$ cat config.mk
export PLATFORM = asap7
export DESIGN_NAME = descrambler_stream_multilane
export DESIGN_NICKNAME = d
export VERILOG_FILES = /design/src/rtl/descrambler_pkg.sv /design/src/rtl/descrambler_stream_multilane_lane.sv /design/src/rtl/descrambler_stream_multilane.sv
export SDC_FILE = /design/constraint.sdc
export NUM_CORES = 1
export LEC_CHECK = 0
export BUFFER_PORTS_ARGS = -buffer_cell BUFx2_ASAP7_75t_R
export CAP_MARGIN = 20
export CORE_UTILIZATION = 55
export CORNER = TC
export DETAILED_ROUTE_END_ITERATION = 12
export PLACE_DENSITY = 0.88
export SLEW_MARGIN = 20
export SYNTH_ARGS = -nofsm -noshare
export SYNTH_HDL_FRONTEND = slang
export SYNTH_SLANG_ARGS = --single-unit
$ cat constraint.sdc
# times in ps, capacitances in fF
create_clock -name clock_i -period 660 [get_ports clock_i]
set_input_delay 33 -clock clock_i [delete_from_list [all_inputs] [get_ports clock_i]]
set_output_delay 33 -clock clock_i [all_outputs]
set_load 1 [all_outputs]
$ cat src/rtl/descrambler_pkg.sv
// Shared constants and tap evaluation for the multiplicative descrambler.
package descrambler_pkg;

  localparam int unsigned MAX_W = 64;

  localparam logic [29:0] DEFAULT_POLY = 30'h3000_6000;
  localparam logic [29:0] DEFAULT_SEED = 30'h2AAA_AAAA;

  // out[i] = c[W+i] ^ XOR_k c[W+i-k], with c = {frame, hist}; bits at and above data_w are don't-care.
  function automatic logic [MAX_W-1:0] descramble_taps(
    input logic [MAX_W-1:0] hist,
    input logic [MAX_W-1:0] frame,
    input logic [MAX_W-1:0] poly,
    input int unsigned      data_w
  );
    logic [2*MAX_W-1:0] c;
    logic [MAX_W-1:0]   acc;
    logic [MAX_W-1:0]   p;
    c   = {MAX_W'(0), hist} | ((2*MAX_W)'(frame) << data_w);
    acc = frame;
    for (int unsigned k = 1; k <= MAX_W; k++) begin
      p = poly >> (k - 1);
      if (k <= data_w && p[0]) begin
        acc = acc ^ MAX_W'(c >> (data_w - k));
      end
    end
    return acc;
  endfunction

endpackage

$ cat src/rtl/descrambler_stream_multilane_lane.sv
// One lane: line history, lock flag and combinational descramble of the presented frame.
module descrambler_stream_multilane_lane
  import descrambler_pkg::*;
#(
  parameter int unsigned      DATA_W = 30,
  parameter logic [DATA_W-1:0] POLY  = DATA_W'(DEFAULT_POLY),
  parameter logic [DATA_W-1:0] SEED  = DATA_W'(DEFAULT_SEED)
) (
  input  logic              clock_i,
  input  logic              reset_i,
  input  logic              accept_i,
  input  logic              enable_i,
  input  logic              resync_i,
  input  logic [DATA_W-1:0] frame_i,
  output logic [DATA_W-1:0] data_c,
  output logic              locked_c
);

  logic [DATA_W-1:0] hist_q, hist_d;
  logic              lock_q, lock_d;
  logic [MAX_W-1:0]  taps;

  always_comb begin
    taps     = descramble_taps(MAX_W'(hist_q), MAX_W'(frame_i), MAX_W'(POLY), DATA_W);
    data_c   = enable_i ? DATA_W'(taps) : frame_i;
    locked_c = lock_q;
  end

  // Resync overrides any same-cycle history update.
  always_comb begin
    hist_d = hist_q;
    lock_d = lock_q;
    if (resync_i) begin
      hist_d = SEED;
      lock_d = 1'b0;
    end else if (accept_i && enable_i) begin
      hist_d = frame_i;
      lock_d = 1'b1;
    end
  end

  always_ff @(posedge clock_i) begin
    if (reset_i) begin
      hist_q <= SEED;
      lock_q <= 1'b0;
    end else begin
      hist_q <= hist_d;
      lock_q <= lock_d;
    end
  end

endmodule

$ cat src/rtl/descrambler_stream_multilane.sv
// Multi-lane self-synchronising descrambler: shared handshake, output register and frame counter.
module descrambler_stream_multilane
  import descrambler_pkg::*;
#(
  parameter int unsigned       DATA_W = 30,
  parameter int unsigned       LANES  = 1,
  parameter logic [DATA_W-1:0] POLY   = DATA_W'(DEFAULT_POLY),
  parameter logic [DATA_W-1:0] SEED   = DATA_W'(DEFAULT_SEED),
  parameter int unsigned       CNT_W  = 16
) (
  input  logic                    clock_i,
  input  logic                    reset_i,
  input  logic                    in_valid_i,
  output logic                    in_ready_o,
  input  logic [LANES*DATA_W-1:0] in_data_i,
  input  logic [LANES-1:0]        in_enable_i,
  input  logic                    resync_i,
  output logic                    out_valid_o,
  input  logic                    out_ready_i,
  output logic [LANES*DATA_W-1:0] out_data_o,
  output logic [LANES-1:0]        out_locked_o,
  output logic [CNT_W-1:0]        frame_count_o
);

  logic                    out_valid_q, out_valid_d;
  logic [LANES*DATA_W-1:0] out_data_q, out_data_d;
  logic [LANES-1:0]        out_locked_q, out_locked_d;
  logic [CNT_W-1:0]        frame_count_q, frame_count_d;
  logic                    accept;

  assign in_ready_o = !out_valid_q || out_ready_i;
  assign accept     = in_valid_i && in_ready_o;

  for (genvar l = 0; l < LANES; l++) begin : g_lane
    descrambler_stream_multilane_lane #(
      .DATA_W(DATA_W),
      .POLY  (POLY),
      .SEED  (SEED)
    ) u_lane (
      .clock_i (clock_i),
      .reset_i (reset_i),
      .accept_i(accept),
      .enable_i(in_enable_i[l]),
      .resync_i(resync_i),
      .frame_i (in_data_i[l*DATA_W +: DATA_W]),
      .data_c  (out_data_d[l*DATA_W +: DATA_W]),
      .locked_c(out_locked_d[l])
    );
  end

  always_comb begin
    out_valid_d   = out_valid_q;
    frame_count_d = frame_count_q;
    if (accept) begin
      out_valid_d = 1'b1;
      if (frame_count_q != '1) begin
        frame_count_d = frame_count_q + CNT_W'(1);
      end
    end else if (out_ready_i) begin
      out_valid_d = 1'b0;
    end
  end

  always_ff @(posedge clock_i) begin
    if (reset_i) begin
      out_valid_q   <= 1'b0;
      out_data_q    <= '0;
      out_locked_q  <= '0;
      frame_count_q <= '0;
    end else begin
      out_valid_q   <= out_valid_d;
      frame_count_q <= frame_count_d;
      if (accept) begin
        out_data_q   <= out_data_d;
        out_locked_q <= out_locked_d;
      end
    end
  end

  assign out_valid_o   = out_valid_q;
  assign out_data_o    = out_data_q;
  assign out_locked_o  = out_locked_q;
  assign frame_count_o = frame_count_q;

endmodule

== Yosys cells after proc, flatten, opt, wreduce, memory -nomap -nowiden ==
Index checks and enable logic that the tools add are counted.

* Bits in registers: 79
* Input bits: 36
* Output and inout port bits: 49
* Word-level logic and storage cells: 23

* Add/sub/neg operators: 1
* Equal/unequal tests: 1
* Muxes and demuxes: 3
* Bitwise gates (word level): 5
* Reduce and logical (&&, ||, !) cells: 7

{| class="wikitable"
|+ Operators with widths
! kind !! number
|-
| bitwise XOR 30 bit || 4
|-
| bitwise OR 30 x 46 -> 46 bit || 1
|-
| two-way mux 30 bit || 1
|-
| adder 16 x 1 -> 16 bit (second input constant) || 1
|-
| != test 16 bit (second input constant) || 1
|-
| logical AND 1 bit || 2
|-
| two-way mux 1 bit || 2
|-
| AND reduction 2 bit || 1
|-
| nonzero test 2 bit || 1
|-
| OR reduction 2 bit || 1
|-
| zero test 1 bit || 1
|-
| logical OR 1 bit || 1
|}

== Depth between registers and ports, before layout ==
Gate-level depths: netlist of the first run.

* Word-level depth: 6
* Gate-level depth with buffers: 5
* Depth with buffers taken out: 4

== By module ==
From an unflattened synthesis of the first run, not the netlist that was laid out.

* Cell total of the unflattened synthesis: 499
* Area, all modules: 67.782 um^2

{| class="wikitable"
|+ Modules (own cells, without submodules)
! module !! instances !! cells each !! area an instance (um^2) !! seq. area each (um^2)
|-
| descrambler_stream_multilane_lane || 1 || 253 || 36.479 || 9.040
|-
| descrambler_stream_multilane || 1 || 246 || 31.303 || 13.997
|}

== Worst setup path after synthesis of the first run ==
No wires, ideal clock.

* Path type: register -> register
* Start point: register frame_count_q[2] (netlist: frame_count_o[2])
* End point: register frame_count_q[3] (netlist: frame_count_o[3])
* Setup time: 20.4 ps
* Arrival time: 238.9 ps
* Required time: 639.6 ps
* Setup slack: 400.8 ps
* Cell stages (with the launch flop): 5
* Path buffers: 0
* Period minus slack after synthesis: 259.2 ps
* Cells stage by stage: DFFHQNx1 -> OR5x2 -> OR4x2 -> AO32x1 -> NOR2x2

* Longest elaborated chain between the ends: 2
* Elaborated cells between the ends (all ways): 3
* Those cells by class: add/sub (1); eq/ne (1); reduce/logical (1)

{| class="wikitable"
|+ RTL lines
! item !! line !! source
|-
| from (decl) || descrambler_stream_multilane.sv:28 || <nowiki>logic [CNT_W-1:0] frame_count_q, frame_count_d;</nowiki>
|-
| from (signal assigned) || descrambler_stream_multilane.sv:72 || <nowiki>frame_count_q <= frame_count_d;</nowiki>
|-
| parallel branches: the longest is 2 deep, another holds adder 16 x 1 -> 16 bit || - ||
|}

Parallel ways; which one is timed is not known.
A chain may end at the register's enable or synchronous reset.

== Final worst setup path of the first run ==
* Start point: register out_valid_q (netlist: out_valid_o)
* End point: register g_lane[0].u_lane.hist_q[14]

* Longest elaborated chain between the ends: 4

{| class="wikitable"
|+ RTL lines
! item !! line !! source
|-
| from (decl) || descrambler_stream_multilane.sv:25 || <nowiki>logic out_valid_q, out_valid_d;</nowiki>
|-
| from (signal assigned) || descrambler_stream_multilane.sv:71 || <nowiki>out_valid_q <= out_valid_d;</nowiki>
|-
| zero test 1 bit || descrambler_stream_multilane.sv:31 || <nowiki>assign in_ready_o = !out_valid_q || out_ready_i;</nowiki>
|-
| logical OR 1 bit || descrambler_stream_multilane.sv:31 ||
|-
| logical AND 1 bit || descrambler_stream_multilane.sv:32 || <nowiki>assign accept = in_valid_i && in_ready_o;</nowiki>
|-
| logical AND 1 bit || descrambler_stream_multilane_lane.sv:36 || <nowiki>end else if (accept_i && enable_i) begin</nowiki>
|-
| to (signal assigned) || descrambler_stream_multilane_lane.sv:47 || <nowiki>hist_q <= hist_d;</nowiki>
|-
| to (decl) || descrambler_stream_multilane_lane.sv:19 || <nowiki>logic [DATA_W-1:0] hist_q, hist_d;</nowiki>
|}

No other way between the ends.

==> results summary, run 1 <==
The final RePlAce weighted congestion is between 0.5 and 0.6. The number of antenna repair diodes came out at 0. The remaining antenna violation count after routing came out at 0. The first global-routing pass estimated roughly 2200 µm of wire. The number of DRC markers in iteration 0 is 218. The I/O pin count is 85. Counting along the longest clock path gives a buffer depth of 2. The final routed wirelength across all metal layers is around 1400 µm. The via count of the first global-routing pass is 4760. Fill cells in the final layout number ~630. The worst hold path passes through 2 cells. The startpoint identified for the worst hold timing path is in_data_i[16]. In the routed layout, each cell is associated on average with a via count of approximately 7.4.

The clock latency reported for the late side of the worst-skew pair is around 64 ps. In this run the clock root is driven by a BUFx4. The total core area is 124 µm². The TritonCTS buffer count came out at 9. For the pin with the worst max-slew slack, the measured transition is 240 ps. Summed over all instances, the cell type with the most area after synthesis is DFFHQNx1. The total iterations of the first detailed-routing run is 4. At the worst endpoint, the required time is between 700 and 800 ps. The library cells used most frequently in the layout, excluding fill and tap cells, are 97 x BUFx2, 80 x INVx1, 79 x DFFHQNx1. For the worst setup path, the data arrival time is ~470 ps. The remaining routing DRC violations is 0. The worst ir drop on vdd is 2.26 mV. The H-tree depth came out at 3. The final route contains between 5000 and 6000 vias. The initial cell density of the core is a little under three fifths.

The count of port buffers added during placement is between 80 and 90. Setup repair after global routing left no endpoint under its margin. Entering global routing, the biggest net connects about 70 pins. The first element of the critical path is out_valid_o. The switching fraction of total power came out at around 29%. The post-cts sizing count is 0. The final number of max-transition violations came to 0. The count of state elements after synthesis is slightly below 80. The maximum clock frequency is 2.41 GHz. The clock network fraction of design power came out at 26.7%. The number of hold buffers added after CTS was 2. The die is 13.3 µm tall. The post-route worst hold slack is 3.21 ps.

The number of buffers and inverters on the critical path is 0. The power per cell area came out at roughly 4000 nW/µm². The die covers about 180 µm². The critical path depth in cells came out at 4. The share of synthesized area occupied by flip-flops and latches came out at 32.9%. For the worst flop-to-flop path, the logic depth is 4.

The worst-case headroom to the max-slew limit came out at between 20% and 30%. The run finished with clean final reports. The cell area after technology mapping came out at approximately 70 µm². The number of setup violations in the final report came out at 0. The fraction of final layout cells sized beyond drive strength 1 is between 30% and 40%. After synthesis, the netlist uses 33 different library cells. Sorting the synthesized cells by area gives the leading types as DFFHQNx1 33%, XNOR2x2 8.2%, NAND2x1 7.6%.

After the last flow step, the layout net total stands at between 600 and 700. The max-capacitance violation count came out at 0. The area growth from synthesis to layout is 12.5%.

The number of setup buffers added after CTS came out at 0. The net switching power figure is about 0.09 mW. The horizontal die dimension came out at around 13 µm. The top cell type's share of synthesized area is about a third. Global routing consumed, over all layers together, 9.60% of the routing resources. The critical register-to-register path startpoint is out_valid_o. The largest fanout of any net on the critical path is 66. The total power after layout came out at ~0.3 mW. The leftover overflow at the end of global routing is 0. The kind of end point of the critical path is a register. The instance count after placement with tap cells included is 684.

Among cell families on the critical path, the largest total delay comes from simple AND/OR/NAND/NOR gates. The share of the cycle needed by the critical path after routing came out at roughly 63%. The per-cell routed wire length is roughly 2 µm. The cell-internal power is between 0.2 and 0.25 mW. The number of sinks handled by clock tree synthesis came out at between 70 and 80. TritonCTS built the clock tree. The path class of the tightest hold or removal check is in -> reg.

The share of the core filled with cells in the final layout is 63.4%. The number of instances in the synthesized netlist came out at roughly 550. The worst clock skew is 4.30 ps. The detailed placer's ending HPWL came out at approximately 980 µm. The clock period could shrink to 415 ps. The slowest stage of the critical path is the NAND2x2 cell. Synthesis produced a netlist with a net count of 590. The worst setup path is of the reg -> reg kind.

The synthesis warning total came out at 1. The mean instance size in the synthesized netlist came out at 0.126 µm². The portion of total power attributed to sequential cells came out at between 50 and 60%.

The floorplan has 41 rows. The leakage power of the design came out at roughly 66 nW. After clock tree synthesis, the clock-pin slew on the worst setup and hold paths is between 20 and 25 ps.

The library cell used most frequently in the layout, excluding fill and tap cells, is BUFx2. The post-route setup TNS came out at 0 ps. The final hold violation count is 0.

The delay of the slowest cell on the worst path is 132 ps. The share of power burned in combinational logic came out at 22.9%. The critical path goes through OA21x2 > NAND2x2 > NAND2x1 > OA211x2. The final non-filler cell total came out at just over 700. The worst setup path is launched from a register.
==> registers in the layout (all words and copies together), names as in the netlist <==
register,flops
g_lane.u_lane.locked_c,1
g_lane.u_lane.hist_q,30
out_locked_o,1
frame_count_o,16
out_data_o,30
out_valid_o,1
==> path summary, 6_finish.rpt <==
kind | end | slack, ps
worst max-delay path | g_lane[0].u_lane.hist_q[14] | 245
worst min register to register | g_lane[0].u_lane.locked_c | 56
worst max register to register | g_lane[0].u_lane.hist_q[14] | 245
worst min-delay path | g_lane[0].u_lane.hist_q[16] | 3
==> synthesized netlist by cell type, drive strengths merged <==
library cell  number
AND4               5
AOI211             1
INV               81
NAND2             62
AOI21              4
OA211             19
OR3               22
AOI221             2
AO21              22
OR4                5
XOR2              27
OA21               2
BUF               38
DFFHQN            79
NOR3               5
AO221             29
OR5                3
AO31               3
AO32               1
NAND3              1
XNOR2             36
AND3              37
AND2               1
OAI21              2
NOR2              34
AND5              28
OR2                5
==> metal layers <==
layer  track usage [%]  routed length, µm  up-vias
M7                   0                  0        -
M6                   0                  0        0
M5                3.43                 55        0
M4                2.64                140       58
M3                19.5                715      378
M2                21.4                514     2783
M1                   -                  -     2038
==> per-stage QoR <==
stage                     cell area, µm²  setup WS [ps]
after floorplan                     70.0            401
after global placement              75.9            257
after detailed placement            75.9            249
after CTS                           77.6            254
after global routing                78.8            223
final                               78.8            245
==> power by group through the flow <==
stage          combinational (mW)  sequential, mW  clock (mW)
2_1_floorplan              0.0537           0.161           0
5_1_grt                    0.0742           0.156      0.0875
3_3_place_gp               0.0674           0.161           0
6_report                   0.0709           0.156      0.0824
4_1_cts                    0.0689           0.156      0.0825
3_5_place_dp               0.0685           0.161           0
==> worst register-to-register path: stages (launching register included) <==
cell and delay [ps]:
DFFHQNx1 66, OA21x2 115, NAND2x2 145, NAND2x1 45, OA211x2 33
==> area by class of cell <==
cell class                      count  area (µm²)  share of cell area, %
Timing Repair Buffer               98        7.67                   9.73
Tap cell                           82        2.39                   3.03
Multi-Input combinational cell    356        40.7                   51.6
Clock buffer                       13        1.25                   1.59
Sequential cell                    79        23.0                   29.2
Inverter                           81        3.56                   4.52
Clock inverter                      3       0.219                  0.278
==> cells by family after synthesis <==
group / synth area share, %
buf+inv: 9.02
xor+xnor: 14.4
compound gates: 15.3
simple gates: 28.4
flops: 32.9
(Power assumes the default switching activity.)
==> run 2, diff against run 1 <==
- ABC_AREA: unset -> 1
- CORE_UTILIZATION: 55 -> 53
- clock period: 660 -> 368 ps (I/O delays scaled with it)
==> run 2 against run 1 <==
Effect of this change:
- clock skew is 0.41 ps lower
- register-to-register slack lost 190 ps
- clock power grew 83%
- critical path type unchanged
- critical endpoint is now frame_count_o[14]
- largest cell class unchanged
==> results summary, run 2 <==
The flow ran to the end, and the final reports show no timing, DRC or antenna violations. The initial cell density of the core is 54.3% (-2.0 points). The worst setup path is launched from a register. The floorplan die area came out at 192 µm² (+9.0%). The slew at the pin closest to its max-slew limit came out at 161 ps (-78.5 ps). The vertical extent of the die came out at 13.9 µm (+4.4%).

Among all stages on the critical path, the largest delay is contributed by DFFHQNx1. The final non-filler cell total came out at 778 (+9.3%). The total iterations of the first detailed-routing run is 2 (-2). XOR2x2 is the most common cell in the netlist.

The total power after layout is 0.604 mW (+95%). The wire length on M2 came out at 550 µm (+7.0%). Ranked by total cell area, the synthesized netlist is headed by DFFHQNx1 31%, XOR2x2 21%, AOI21x1 7.8%. The count of state elements after synthesis is 79 (unchanged). The delay of the slowest cell on the worst path is 61 ps (-71 ps). Grouping stages by cell kind, the critical path spends the most delay in compound AO/OA/AOI/OAI gates.

The critical path in this run is classified as reg -> reg. The synthesis warning total is 1 (unchanged). The via count of the first global-routing pass is 4880 (+2.5%). The maximum clock frequency was 3.21 GHz (+33%). The minimum period implied by the final worst setup slack was 311 ps (-103 ps). The I/O pin count is 85 (unchanged).

Traced cell by cell, the critical path runs through NOR2x1 > INVx2 > AND2x4 > INVx3 > AOI21x1 > BUFx3 > OAI21x1 > AOI21x1. The max-capacitance violation count was 0 (unchanged). The required time of the critical path is 417 ps (-295 ps). The share of the cycle needed by the critical path after routing was 84.6% (+22 points). The path class of the tightest hold or removal check is in -> reg. The kind of end point of the critical path is a register.

The worst-case headroom to the max-slew limit is 49.5% (+25 points). The most critical setup path has its startpoint at out_valid_o. The wire length of the first global-routing pass is 2330 µm (+4.0%). The number of DRC markers in iteration 0 is 127 (-42%).

The TritonCTS buffer count came out at 9 (unchanged). The count of port buffers added during placement came out at 84 (unchanged). The endpoint identified for the worst register-to-register timing path is frame_count_o[14]. The fraction of final layout cells sized beyond drive strength 1 is 46.1% (+12 points). The per-cell routed wire length is 1.85 µm (-7.5%). The depth of the worst hold-timing path came out at 5 (+3). In this run the critical register-to-register path is launched from out_valid_o. The remaining antenna violation count after routing is 0 (unchanged). The post-cts sizing count was 0 (unchanged). The total core area came out at 137 µm² (+10%). The global router's overall resource usage is 9.32% (-0.28 points). The total via count in the routed design came to 5254 (-0.057%).

The area growth from synthesis to final layout came out at 15.2%. The worst-case register-to-register setup slack was 57 ps (-189 ps). The largest net degree at the start of global routing is 40 (-44%). The clock slew at the register clock pins of the worst setup and hold paths is 26 ps (+2 ps). The horizontal die dimension is 13.9 µm (+4.4%). Sorting the synthesized cells by how often they occur yields 98 x XOR2x2, 79 x DFFHQNx1, 73 x INVx1. The number of vias per cell after detailed routing came out at 6.75 (-8.5%). The smallest setup slack after layout is 56.5 ps (-189 ps). The final hold violation count is 0 (unchanged). The final net count is 723 (+9.4%).

The mean instance size in the synthesized netlist came out at 0.130 µm² (+2.7%). The number of setup violations in the final report came to 0 (unchanged). The most common flop cell mapped by yosys is DFFHQNx1. The final RePlAce weighted congestion came to 0.535 (-2.3%).

The H-tree depth is 3 (unchanged). The fraction of registers with async set/reset came out at 0% (unchanged). The post-route setup TNS was 0 ps (unchanged). The final routed wirelength across all metal layers is 1440 µm (+1.1%). The wire length on M4 came out at 153 µm (+9.3%). The detailed placer's ending HPWL is 1080 µm (+10%). The start point of the worst min-delay path is in_data_i[29]. The cell count of the worst reg-to-reg path was 8 (+4). The top cell types in the final layout, fill and taps aside, are 126 x BUFx2, 98 x XOR2x2, 79 x DFFHQNx1.

Leaving out fill and tap cells, the most frequent cell in the layout is BUFx2. The worst ir drop on vdd came out at 2.84 mV (+25%). TritonCTS built the clock tree. The worst path arrival time is 360 ps (-106 ps). The number of instances in the synthesized netlist came to 575 (+3.8%). The cell area after technology mapping is 74.6 µm² (+6.6%).

The share of synthesized area occupied by flip-flops and latches is 30.9% (-2.0 points). The floorplan row count came out at 43 (+4.9%). The power per cell area came out at 7020 nW/µm² (+79%). The wire length on M3 came to 684 µm (-4.3%). The number of antenna repair diodes was 0 (unchanged). The final number of max-transition violations came out at 0 (unchanged). The leftover overflow at the end of global routing is 0 (unchanged).

The buffer levels on the longest clock path is 2 (unchanged). The clock latency reported for the late side of the worst-skew pair was 65 ps (about the same). The leakage power of the design came out at 72.3 nW (+9.8%). Of all cell types, the one taking the most synthesized area is DFFHQNx1. Setup repair after global routing left no endpoint under its margin.

The number of distinct library cell variants in the gate-level netlist after synthesis is 25 (-24%). The remaining routing DRC violations came out at 0 (unchanged). The cell seen most often among critical-path stages is AOI21x1. The top cell type's share of synthesized area is 30.9% (-2.0 points). The largest fanout of any net on the critical path is 35 (-47%). The tree is rooted in a BUFx4. The number of sinks handled by clock tree synthesis came out at 79 (unchanged). The minimum setup slack after placement is 65.5 ps (-184 ps).

The net count after synthesis is 611 (+3.6%). The instance count after placement with tap cells included is 721 (+5.4%). The worst path buffer plus inverter count was 3 (+3). The worst hold path terminates at out_data_o[29]. The worst clock skew is 3.89 ps (-0.413 ps).
run 2: worst max path at each step:
stage | to | slack, ps | cells after the start
finish | frame_count_o[14] | 57 | 8
global route | frame_count_o[14] | 43 | 8
CTS | frame_count_o[14] | 58 | 8
detailed placement | frame_count_o[14] | 65 | 8
global placement | frame_count_o[14] | 71 | 8
floorplan | frame_count_o[2] | 102 | 7
run 2: cell type report:
cell class	instances	area (µm²)
clock buffer	11	1.11
clock inverter	5	0.394
fill	620	51.3
inverter	77	3.47
multi-input combinational	387	45.7
sequential	79	23.0
tap	86	2.51
timing repair buffer	133	9.81
run 2: stage by stage:
step                cell area, µm²  hold slack [ps]  util, %
floorplan                     74.6             20.8        -
global placement              81.5             46.7     59.4
detailed placement            81.5             48.5     59.4
CTS                           85.8             1.47     62.5
global route                  86.0            0.228     62.6
finish                        86.0             4.33     62.6
run 2: kinds of logic after synthesis:
group | synth area share (%)
compound gates | 27.6
xor+xnor | 22.6
buf+inv | 7.95
flops | 30.9
simple gates | 11.0
run 2: worst min-delay path, delay by kind of cell:
kind / cells / cell delay, ps
buf+inv: 3 / 43
compound gates: 2 / 22
run 2: layer usage:
layer / track usage [%] / share of wire, % / vias to the layer above
M1: - / - / 2064
M2: 21.9 / 38 / 2863
M3: 17.9 / 48 / 274
M4: 2.69 / 11 / 53
M5: 3.15 / 3.5 / 0
M6: 0 / 0 / 0
M7: 0 / 0 / -
run 2: report_power, final:
group / total (mW) / switching (mW) / internal (mW)
sequential: 0.279 / 0.00973 / 0.269
clock: 0.151 / 0.0928 / 0.0578
combinational: 0.174 / 0.0782 / 0.0962
total: 0.604 / 0.181 / 0.423
run 2: repair_timing:
| action | CTS | global route |
|---|---|---|
| setup buffers | 0 | 0 |
| hold endpoints to repair | 54 | 2 |
| hold buffers | 39 | 2 |
